## config.mk

```make
export PLATFORM = ihp-sg13g2
export DESIGN_NAME = pmem_burst_bridge_flat
export DESIGN_NICKNAME = d
export VERILOG_FILES = /design/src/rtl/pmem_burst_bridge_pkg.sv /design/src/rtl/pmem_burst_bridge_if.sv /design/src/rtl/pmem_burst_bridge_line_beat_mux.sv /design/src/rtl/pmem_burst_bridge.sv /design/src/flat_wrapper.sv
export SDC_FILE = /design/constraint.sdc
export NUM_CORES = 1
export LEC_CHECK = 0
export ABC_CLOCK_PERIOD_IN_PS = 1800
export BUFFER_PORTS_ARGS = -buffer_cell sg13g2_buf_2
export CAP_MARGIN = 20
export CORE_UTILIZATION = 50
export DETAILED_ROUTE_END_ITERATION = 8
export GPL_TIMING_DRIVEN = 0
export HOLD_SLACK_MARGIN = 0.02
export PLACE_DENSITY = 0.83
export SKIP_LAST_GASP = 1
export SYNTH_ARGS = -nofsm -noshare
export SYNTH_HDL_FRONTEND = slang
export SYNTH_HIERARCHICAL = 1
export SYNTH_SLANG_ARGS = --single-unit
```

## constraint.sdc

```tcl
create_clock -name clk -period 1.8 [get_ports clk]
set_input_delay 0.27 -clock clk [delete_from_list [all_inputs] [get_ports clk]]
set_output_delay 0.27 -clock clk [all_outputs]
set_load 0.1 [all_outputs]
```

## src/rtl/pmem_burst_bridge_pkg.sv

```systemverilog
// pmem_burst_bridge_pkg: lc3b line/word/beat types shared by the burst bridge.
// Rev 1.0
`default_nettype none

package pmem_burst_bridge_pkg;
    localparam int LINE_WIDTH         = 256;
    localparam int DEFAULT_BEAT_WIDTH = 64;
    localparam int LINE_OFFSET_BITS   = 5;

    typedef logic [15:0]                   lc3b_word;
    typedef logic [LINE_WIDTH-1:0]         lc3b_c2_line;
    typedef logic [DEFAULT_BEAT_WIDTH-1:0] lc3b_beat;
endpackage

`default_nettype wire

```

## src/rtl/pmem_burst_bridge_if.sv

```systemverilog
// pmem_burst_bridge_if: line-side (EWB) and beat-side (pmem bus) signals of the bridge.
// Rev 1.0
`default_nettype none

interface pmem_burst_bridge_if #(
    parameter int BEAT_WIDTH = 64
);
    import pmem_burst_bridge_pkg::*;

    logic                  line_read;
    logic                  line_write;
    lc3b_word              line_address;
    lc3b_c2_line           line_wdata;
    logic                  line_resp;
    lc3b_c2_line           line_rdata;
    logic                  bus_read;
    logic                  bus_write;
    lc3b_word              bus_address;
    logic [BEAT_WIDTH-1:0] bus_wdata;
    logic                  bus_resp;
    logic [BEAT_WIDTH-1:0] bus_rdata;

    // Bridge view
    modport slave (
        input  line_read, line_write, line_address, line_wdata, bus_resp, bus_rdata,
        output line_resp, line_rdata, bus_read, bus_write, bus_address, bus_wdata
    );

    // Upstream + memory model view
    modport master (
        output line_read, line_write, line_address, line_wdata, bus_resp, bus_rdata,
        input  line_resp, line_rdata, bus_read, bus_write, bus_address, bus_wdata
    );
endinterface

`default_nettype wire

```

## src/rtl/pmem_burst_bridge_line_beat_mux.sv

```systemverilog
// line_beat_mux: selects beat slice i_sel of a 256-bit line.
// Rev 1.0
`default_nettype none

module line_beat_mux
    import pmem_burst_bridge_pkg::*;
#(
    parameter int BEAT_WIDTH = 64,
    parameter int BEATS      = 4,
    parameter int CNT_W      = 2
) (
    input  lc3b_c2_line           i_line,
    input  logic [CNT_W-1:0]      i_sel,
    output logic [BEAT_WIDTH-1:0] o_beat
);
    always_comb begin
        o_beat = '0;
        for (int b = 0; b < BEATS; b++) begin
            if (i_sel == CNT_W'(b)) begin
                o_beat = i_line[b*BEAT_WIDTH +: BEAT_WIDTH];
            end
        end
    end
endmodule

`default_nettype wire

```

## src/rtl/pmem_burst_bridge.sv

```systemverilog
// pmem_burst_bridge: splits line requests into in-order bus beat bursts and reassembles reads.
// Optional perf counters via PMEM_BRIDGE_PERF_EN. Rev 1.0
`default_nettype none

module pmem_burst_bridge
    import pmem_burst_bridge_pkg::*;
#(
    parameter int BEAT_WIDTH = DEFAULT_BEAT_WIDTH
) (
    input  wire logic               clk,
    input  wire logic               rst_n,
    pmem_burst_bridge_if.slave      bif
`ifdef PMEM_BRIDGE_PERF_EN
    ,
    output logic [15:0]             perf_read_count,
    output logic [15:0]             perf_write_count
`endif
);
    localparam int BEATS = LINE_WIDTH / BEAT_WIDTH;
    localparam int CNT_W = (BEATS > 1) ? $clog2(BEATS) : 1;

    typedef enum logic [1:0] {
        IDLE        = 2'd0,
        READ_BURST  = 2'd1,
        WRITE_BURST = 2'd2,
        DONE        = 2'd3
    } state_t;

    state_t                r_state;
    state_t                w_state_next;
    logic [CNT_W-1:0]      r_cnt;
    lc3b_word              r_addr;
    lc3b_c2_line           r_line;
    lc3b_c2_line           r_rdata;
    logic                  r_is_read;
    logic                  w_last;
    lc3b_word              w_aligned;
    lc3b_c2_line           w_line_asm;
    logic [BEAT_WIDTH-1:0] w_beat;

    assign w_last    = (r_cnt == CNT_W'(BEATS - 1));
    assign w_aligned = bif.line_address & ~lc3b_word'({LINE_OFFSET_BITS{1'b1}});

    line_beat_mux #(
        .BEAT_WIDTH (BEAT_WIDTH),
        .BEATS      (BEATS),
        .CNT_W      (CNT_W)
    ) u_beat_mux (
        .i_line (r_line),
        .i_sel  (r_cnt),
        .o_beat (w_beat)
    );

    // Read assembly: drop the incoming beat into slot r_cnt of the line buffer
    always_comb begin
        w_line_asm = r_line;
        for (int b = 0; b < BEATS; b++) begin
            if (r_cnt == CNT_W'(b)) begin
                w_line_asm[b*BEAT_WIDTH +: BEAT_WIDTH] = bif.bus_rdata;
            end
        end
    end

    always_comb begin
        w_state_next = r_state;
        case (r_state)
            IDLE: begin
                if (bif.line_write) begin
                    w_state_next = WRITE_BURST;
                end else if (bif.line_read) begin
                    w_state_next = READ_BURST;
                end
            end
            READ_BURST, WRITE_BURST: begin
                if (bif.bus_resp && w_last) begin
                    w_state_next = DONE;
                end
            end
            default: w_state_next = IDLE;
        endcase
    end

    // Bus strobes decode straight from state so an async reset drops them at once
    assign bif.bus_read    = (r_state == READ_BURST);
    assign bif.bus_write   = (r_state == WRITE_BURST);
    assign bif.line_resp   = (r_state == DONE);
    assign bif.bus_wdata   = (r_state == WRITE_BURST) ? w_beat : '0;
    assign bif.bus_address = r_addr;
    assign bif.line_rdata  = r_rdata;

    always_ff @(posedge clk or negedge rst_n) begin
        if (!rst_n) begin
            r_state   <= IDLE;
            r_cnt     <= '0;
            r_addr    <= '0;
            r_line    <= '0;
            r_rdata   <= '0;
            r_is_read <= 1'b0;
        end else begin
            r_state <= w_state_next;
            case (r_state)
                IDLE: begin
                    if (bif.line_write) begin
                        r_line    <= bif.line_wdata;
                        r_addr    <= w_aligned;
                        r_cnt     <= '0;
                        r_is_read <= 1'b0;
                    end else if (bif.line_read) begin
                        r_addr    <= w_aligned;
                        r_cnt     <= '0;
                        r_is_read <= 1'b1;
                    end
                end
                READ_BURST: begin
                    if (bif.bus_resp) begin
                        r_line <= w_line_asm;
                        r_cnt  <= w_last ? '0 : r_cnt + 1'b1;
                        if (w_last) begin
                            r_rdata <= w_line_asm;
                        end
                    end
                end
                WRITE_BURST: begin
                    if (bif.bus_resp) begin
                        r_cnt <= w_last ? '0 : r_cnt + 1'b1;
                    end
                end
                default: ;
            endcase
        end
    end

`ifdef PMEM_BRIDGE_PERF_EN
    always_ff @(posedge clk or negedge rst_n) begin
        if (!rst_n) begin
            perf_read_count  <= '0;
            perf_write_count <= '0;
        end else if (r_state == DONE) begin
            if (r_is_read && (perf_read_count != 16'hFFFF)) begin
                perf_read_count <= perf_read_count + 16'd1;
            end
            if (!r_is_read && (perf_write_count != 16'hFFFF)) begin
                perf_write_count <= perf_write_count + 16'd1;
            end
        end
    end
`endif
endmodule

`default_nettype wire

```

## src/flat_wrapper.sv

```systemverilog
// flat-port wrapper written by rule: the top's interface ports become plain ports
module pmem_burst_bridge_flat import pmem_burst_bridge_pkg::*;
#(
    parameter int BEAT_WIDTH = DEFAULT_BEAT_WIDTH
)
  (clk, rst_n, bif_line_read, bif_line_write, bif_line_address, bif_line_wdata, bif_bus_resp, bif_bus_rdata, bif_line_resp, bif_line_rdata, bif_bus_read, bif_bus_write, bif_bus_address, bif_bus_wdata);
  pmem_burst_bridge_if #(.BEAT_WIDTH(BEAT_WIDTH)) bif_i ();
  input  wire logic clk;
  input  wire logic rst_n;
  input wire logic [$bits(bif_i.line_read)-1:0] bif_line_read;
  input wire logic [$bits(bif_i.line_write)-1:0] bif_line_write;
  input wire logic [$bits(bif_i.line_address)-1:0] bif_line_address;
  input wire logic [$bits(bif_i.line_wdata)-1:0] bif_line_wdata;
  input wire logic [$bits(bif_i.bus_resp)-1:0] bif_bus_resp;
  input wire logic [$bits(bif_i.bus_rdata)-1:0] bif_bus_rdata;
  output wire logic [$bits(bif_i.line_resp)-1:0] bif_line_resp;
  output wire logic [$bits(bif_i.line_rdata)-1:0] bif_line_rdata;
  output wire logic [$bits(bif_i.bus_read)-1:0] bif_bus_read;
  output wire logic [$bits(bif_i.bus_write)-1:0] bif_bus_write;
  output wire logic [$bits(bif_i.bus_address)-1:0] bif_bus_address;
  output wire logic [$bits(bif_i.bus_wdata)-1:0] bif_bus_wdata;
  assign bif_i.line_read = bif_line_read;
  assign bif_i.line_write = bif_line_write;
  assign bif_i.line_address = bif_line_address;
  assign bif_i.line_wdata = bif_line_wdata;
  assign bif_i.bus_resp = bif_bus_resp;
  assign bif_i.bus_rdata = bif_bus_rdata;
  assign bif_line_resp = bif_i.line_resp;
  assign bif_line_rdata = bif_i.line_rdata;
  assign bif_bus_read = bif_i.bus_read;
  assign bif_bus_write = bif_i.bus_write;
  assign bif_bus_address = bif_i.bus_address;
  assign bif_bus_wdata = bif_i.bus_wdata;
  pmem_burst_bridge #(.BEAT_WIDTH(BEAT_WIDTH)) u_core (.clk(clk), .rst_n(rst_n), .bif(bif_i));
endmodule
```

==> metrics.csv, run 1 <==
stage;metric;value;unit
synthesis;yosysWarnings;5;
finish;drive_gt1_share;30.13;%
pwr;p_clk_share;19.2;%
clock_network;cts_buffers;83;
routing;vias;23380;
sta;hold_violations;0;
sta;max-slew-margin-rel;83.32;%
global_route;antenna_found_initial;0;
hold_path;min-delay-path-class;primary input to flop;
clock_network;cts_sinks;527;
synthesis;yosysUniqueCellTypes;27;
finish;diodes;0;
clock_network;cts_root_buf;buf_16;
floorplanning;core;90160;um2
floorplanning;die_area;113800;um2
clock_network;path_clk_slew;0.03;ns
job;maxCapViolCount;0;
pwr;power_frac_seq;39.1;%
routing;post_drt_wl_per_cell;49.21;um
sta;fin_crit_sh;95.80;%
outcome;violations;fanout limit;
synthesis;syn_area_per_cell;21.10;um2
finish;area_delta_synth_final;29.53;%
routing;ant_nets;0;
routing;via_per_inst;7.463;
global_route;grt.total_usage;16.90;%
global_route;grt_pass1_vias;22470;
synthesis;ys_ff_latch;527;
floorplanning;taps;0;
placement;io_buffers;604;
pwr;power.switching;22.31;mW
sta;rsz0062_at_grt;yes;
pwr;power_frac_comb;41.7;%
pwr;leakagePower;2553;nW
routing;drt_iter0_markers;2449;
synthesis;netlist_instances;2166;
sta;fin_crit;1.724;ns
floorplanning;io_pins;680;
sta;setup_viol;0;
finish;finalNetCount;3461;
floorplanning;row_count;79;
global_route;grt_pass1_wl;210000;um
worst_setup_path;path_max_fanout;8;
routing;firstDrtPassIters;5;
hold_path;min_from;bif_line_address[6];
routing;drcViolationCount;0;
sta;hold_ws;0.1214;ns
routing;totalWireLength;154200;um
placement;hpwl;120800;um
worst_setup_path;r2r_start;u_core/r_state[1];
global_route;overflow;0;
finish;layout_commonest_cell;buf_2;
worst_setup_path;worst_setup_path_startpoint;u_core/r_state[1];
placement;place.gp.congestion;0.5981;
worst_setup_path;cp-end-kind;flop;
pwr;ir_drop;0.02252;V
floorplanning;fp.dieH;337.3;um
routing;wl_metal4;16950;um
sta;worst_slew_pin_slew;0.4183;ns
pwr;powerDensity;1023;nW/um2
worst_setup_path;start_kind;flop;
clock_network;cts_tree;built;
clock_network;clockBufferDepth;3;
sta;fmax;579.9;MHz
sta;report.final.slew_viol_count;0;
worst_setup_path;crit_arrival;1.93;ns
routing;wl_metal3;66070;um
sta;skew;0.01469;ns
finish;most-common-layout-cells;buf_2, dfrbpq_1, buf_1;
clock_network;clock_latency;0.35;ns
pwr;intPower;38.24;mW
global_route;grt_max_degree;17;
routing;top_layer;Metal5;
synthesis;synth_seq_area_share;56.50;%
synthesis;netlist_area;45700;um2
finish;fin_util;65.66;%
pwr;sw_frac_of_total;36.84;%
worst_setup_path;required;2.01;ns
floorplanning;die_x;337.3;um
sta;drv_fanout;1;
floorplanning;initial_core_util;50.69;%
worst_setup_path;crit_type;flop to flop;
outcome;outcome;finished with violations;
routing;wl_metal2;70390;um
clock_network;cts_htree_levels;4;
## logic make-up after synthesis
logic type / count (synthesis) / synth area share [%]
compound gates: 523 / 11.41
xor+xnor: 1 / 0.03177
mux: 331 / 15.94
other cells: 1 / 0.01588
flops: 527 / 56.50
buf+inv: 437 / 9.225
simple gates: 346 / 6.878
## metrics by stage
step           total power [mW]  setup TNS [ns]  instances  worst slack, ns  instance area, um2
6_report                  60.55               0       3133          0.07553               59200
5_1_grt                   61.87        -0.04725       3133         -0.02331               59200
4_1_cts                   59.41               0       3131         0.004800               58700
3_5_place_dp              45.62          -68.60       3030          -0.5811               53070
3_3_place_gp              44.98        -2492.87       2774           -4.996               51210
2_1_floorplan             39.40               0       2170           0.2597               45730
## power by group through the flow
stage               Combinational (mW)  Clock, mW  Sequential (mW)
finish                            25.3       11.6             23.6
global route                      26.0       12.0             23.9
CTS                               24.3       11.6             23.5
detailed placement                22.1          0             23.6
global placement                  21.2          0             23.7
floorplan                         11.4          0             28.0
## registers in the layout, indices dropped and copies added (netlist names)
name,count
u_core/bif.line_rdata,256
u_core/r_line,256
u_core/bif.bus_address,11
u_core/r_cnt,2
u_core/r_state,2
## what timing repair did
action                                  in CTS  in global routing
resized for setup                          194                 51
pin swaps                                    3                  7
endpoints found under the setup margin     298                156
setup buffers                                3                  2
hold buffers                                 0                  0
## worst max-delay path: stages (launching register included)
cell and delay, ns:
dfrbpq_1 0.17, buf_4 0.09, nand2b_1 0.07, buf_4 0.12
inv_4 0.04, nand2_1 0.04, buf_4 0.11, buf_2 0.23
buf_2 0.19, buf_1 0.25, o21ai_1 0.14, a22oi_1 0.12
## metal layers
metal   vias up  GRT usage [%]
Metal2    11470          40.25
Metal4       74          2.630
Metal5        -         0.1969
Metal1     9972              -
Metal3     1863          26.05
## final timing paths
| path | end | slack [ns] | cells after the start |
|---|---|---|---|
| hold reg to reg | u_core/r_line[251] | 0.29 | 2 |
| min in group asynchronous | u_core/r_cnt[0] | 0.44 | 2 |
| hold / removal | u_core/bif.bus_address[6] | 0.12 | 2 |
| setup reg to reg | u_core/r_line[57] | 0.08 | 11 |
| max in group asynchronous | u_core/bif.line_rdata[77] | 0.20 | 6 |
| setup / recovery | u_core/r_line[57] | 0.08 | 11 |
## cell type report
class	instances	area [um2]
Buffer	242	3331
Clock buffer	97	4400
Clock inverter	1	5.443
Fill cell	3836	30960
Inverter	194	1061
Multi-Input combinational cell	1201	15700
Sequential cell	527	25820
Tie cell	5	36.29
Timing Repair Buffer	866	8842
## Yosys cell counts
| master | number | area (um2) |
|---|---|---|
| nand3_1 | 3 | 27.22 |
| nor3_2 | 1 | 16.33 |
| buf_16 | 18 | 816.5 |
| nand2b_1 | 263 | 2386 |
| tielo | 1 | 7.258 |
| xor2_1 | 1 | 14.52 |
| a22oi_1 | 256 | 2777 |
| buf_1 | 74 | 537.1 |
| nand3b_1 | 2 | 25.40 |
| buf_4 | 23 | 333.8 |
| a21o_1 | 2 | 25.40 |
| nor2b_1 | 1 | 9.072 |
| a221oi_1 | 1 | 14.52 |
| mux4_1 | 64 | 2439 |
| nand2_1 | 3 | 21.77 |
| or2_1 | 2 | 18.14 |
| nand2_2 | 1 | 10.89 |
| nor2_1 | 4 | 29.03 |
| a21oi_1 | 2 | 18.14 |
| inv_4 | 1 | 10.89 |
| mux2_1 | 267 | 4844 |
| and2_1 | 66 | 598.8 |
| buf_2 | 107 | 970.7 |
| inv_1 | 193 | 1051 |
| buf_8 | 21 | 495.3 |
| dfrbpq_1 | 527 | 25820 |
| o21ai_1 | 262 | 2377 |
Power figures use the tool's default switching activity.
==> run 2: changes to the inputs <==
--- a/config.mk
+++ b/config.mk
@@ -8,11 +8,13 @@
 export ABC_CLOCK_PERIOD_IN_PS = 1800
 export BUFFER_PORTS_ARGS = -buffer_cell sg13g2_buf_2
 export CAP_MARGIN = 20
-export CORE_UTILIZATION = 50
+export CORE_UTILIZATION = 58
 export DETAILED_ROUTE_END_ITERATION = 8
 export GPL_TIMING_DRIVEN = 0
 export HOLD_SLACK_MARGIN = 0.02
-export PLACE_DENSITY = 0.83
+export PLACE_DENSITY = 0.93
+export REMOVE_ABC_BUFFERS = 1
+export SETUP_SLACK_MARGIN = 0.02
 export SKIP_LAST_GASP = 1
 export SYNTH_ARGS = -nofsm -noshare
 export SYNTH_HDL_FRONTEND = slang
==> run 2 against run 1 <==
The flow still finishes with violations (fanout limit); largest cell class unchanged; register-to-register slack worse by 0.06 ns; core utilization is 8.8 points higher; final area is 2.7% lower; largest power group is now registers; critical endpoint is now u_core/r_line[121]; fmax is 3.4% lower.
==> metrics.csv, run 2 (synthesis gave the netlist of run 1 again) <==
stage;metric;value;unit
hold_path;whs_path_depth;2;
pwr;sw_frac_of_total;37.71;%
sta;fin_crit_sh;99.16;%
finish;finalInstanceArea;57620;um2
worst_setup_path;start_kind;flop;
finish;fin_util;74.49;%
routing;post_drt_wl_per_cell;48.48;um
worst_setup_path;cp-end-kind;flop;
pwr;power_frac_seq;40.2;%
sta;skew;0.01271;ns
clock_network;cts_buffers;83;
sta;rsz0062_at_grt;yes;
sta;setup_tns;0;ns
pwr;power_frac_comb;39.8;%
routing;totalWireLength;148500;um
global_route;antenna_found_initial;0;
clock_network;clock_latency;0.33;ns
routing;vias;23650;
sta;hold_violations;0;
hold_path;hold_end;u_core/bif.bus_address[5];
pwr;leakagePower;1878;nW
sta;max-slew-margin-rel;88.13;%
pwr;intPower;36.59;mW
pwr;power.switching;22.15;mW
clock_network;cts_root_buf;buf_16;
placement;io_buffers;669;
pwr;ir_drop;0.02851;V
finish;finalNetCount;3391;
pwr;p_clk_share;20.0;%
sta;fin_crit;1.785;ns
routing;ant_nets;0;
global_route;grt_pass1_wl;205600;um
clock_network;hold_buffers;0;
worst_setup_path;crit_type;flop to flop;
placement;place.gp.congestion;0.6261;
placement;hpwl;103400;um
sta;fmax;560.3;MHz
floorplanning;fp.dieH;315.7;um
pwr;powerDensity;1020;nW/um2
placement;placed_area;51270;um2
floorplanning;initial_core_util;59.08;%
finish;most-common-layout-cells;buf_2, dfrbpq_1, mux2_1;
sta;drv_fanout;1;
clock_network;clockBufferDepth;3;
outcome;violations;fanout limit;
worst_setup_path;r2r-end;u_core/r_line[121];
clock_network;cts_tree;built;
floorplanning;row_count;73;
job;maxCapViolCount;0;
routing;firstDrtPassIters;6;
hold_path;min-delay-path-class;primary input to flop;
finish;layout_commonest_cell;buf_2;
floorplanning;taps;0;
global_route;grt_pass1_vias;22630;
floorplanning;core;77350;um2
sta;report.final.slew_viol_count;0;
floorplanning;die_area;99670;um2
worst_setup_path;required;1.98;ns
finish;drive_gt1_share;31.11;%
global_route;overflow;0;
outcome;outcome;finished with violations;
clock_network;cts_htree_levels;4;
floorplanning;io_pins;680;
sta;fin_ws;0.01517;ns
finish;diodes;0;
finish;final_cells;3063;
hold_path;min_from;bif_line_address[5];
routing;drt_iter0_markers;2754;
finish;area_delta_synth_final;26.07;%
global_route;grt_max_degree;17;
sta;setup_viol;0;
worst_setup_path;rrSetupSlack;0.02;ns
routing;drcViolationCount;0;
placement;place_inst;2957;
worst_setup_path;worstRegToRegCells;8;
floorplanning;die_x;315.7;um
routing;via_per_inst;7.720;
placement;dp_slack;-1.279;ns
clock_network;path_clk_slew;0.03;ns
sta;worst_slew_pin_slew;0.2977;ns
worst_setup_path;path_max_fanout;8;
clock_network;cts_sinks;527;
worst_setup_path;crit_arrival;1.96;ns
global_route;grt.total_usage;18.49;%
worst_setup_path;r2r_start;u_core/r_state[0];
==> run 2: worst max path at each step <==
stage,from,to,cells after the start
CTS,u_core/r_cnt[1],bif_bus_wdata[5],6
global route,u_core/r_state[0],u_core/r_line[121],8
detailed placement,u_core/r_state[1],u_core/bif.line_rdata[246],15
finish,u_core/r_state[0],u_core/r_line[121],8
floorplan,u_core/r_state[0],u_core/bif.line_rdata[0],4
global placement,u_core/r_state[0],u_core/bif.line_rdata[47],4
==> run 2: power by group through the flow <==
stage                     clock network, mW  registers, mW  logic [mW]
after global placement                    0           23.8        19.2
after global routing                   12.0           23.9        24.0
after floorplan                           0           28.4        11.4
after CTS                              11.6           23.5        22.7
after detailed placement                  0           23.4        21.1
final                                  11.7           23.6        23.4
==> run 2: critical path, cell delays in order (launching register included) <==
cell      delay, ns
dfrbpq_1       0.20
buf_8          0.10
nand2b_1       0.20
a21oi_1        0.17
buf_1          0.22
buf_1          0.21
buf_2          0.20
buf_2          0.19
a22oi_1        0.14
==> run 2: per-layer routing <==
metal / global-route usage [%] / up-vias / wire length (um) / share of wire, %
Metal5: 0.2500 / - / 773 / 0.52
Metal3: 27.14 / 2142 / 62040 / 42
Metal4: 3.528 / 70 / 17740 / 12
Metal2: 45.04 / 11630 / 67930 / 46
Metal1: - / 9808 / - / -
==> run 2: repair_timing <==
item,CTS,global route
pin swaps,3,2
setup buffers,12,3
gates resized for setup,345,61
setup endpoints to repair,579,401
==> run 2: layout make-up <==
type	count	area, um2
Timing Repair Buffer	1038	10600
Tie cell	5	36.29
Inverter	194	1061
Fill cell	2611	19740
Clock inverter	1	5.443
Clock buffer	97	4400
Multi-Input combinational cell	1201	15690
Sequential cell	527	25820
==> run 2: per-stage QoR <==
| step | hold slack, ns | total power [mW] |
|---|---|---|
| finish | 0.1474 | 58.74 |
| global route | 0.08995 | 59.95 |
| CTS | 0.09458 | 57.71 |
| detailed placement | 0.2828 | 44.57 |
| global placement | 0.2775 | 43.02 |
| floorplan | 0.2681 | 39.83 |
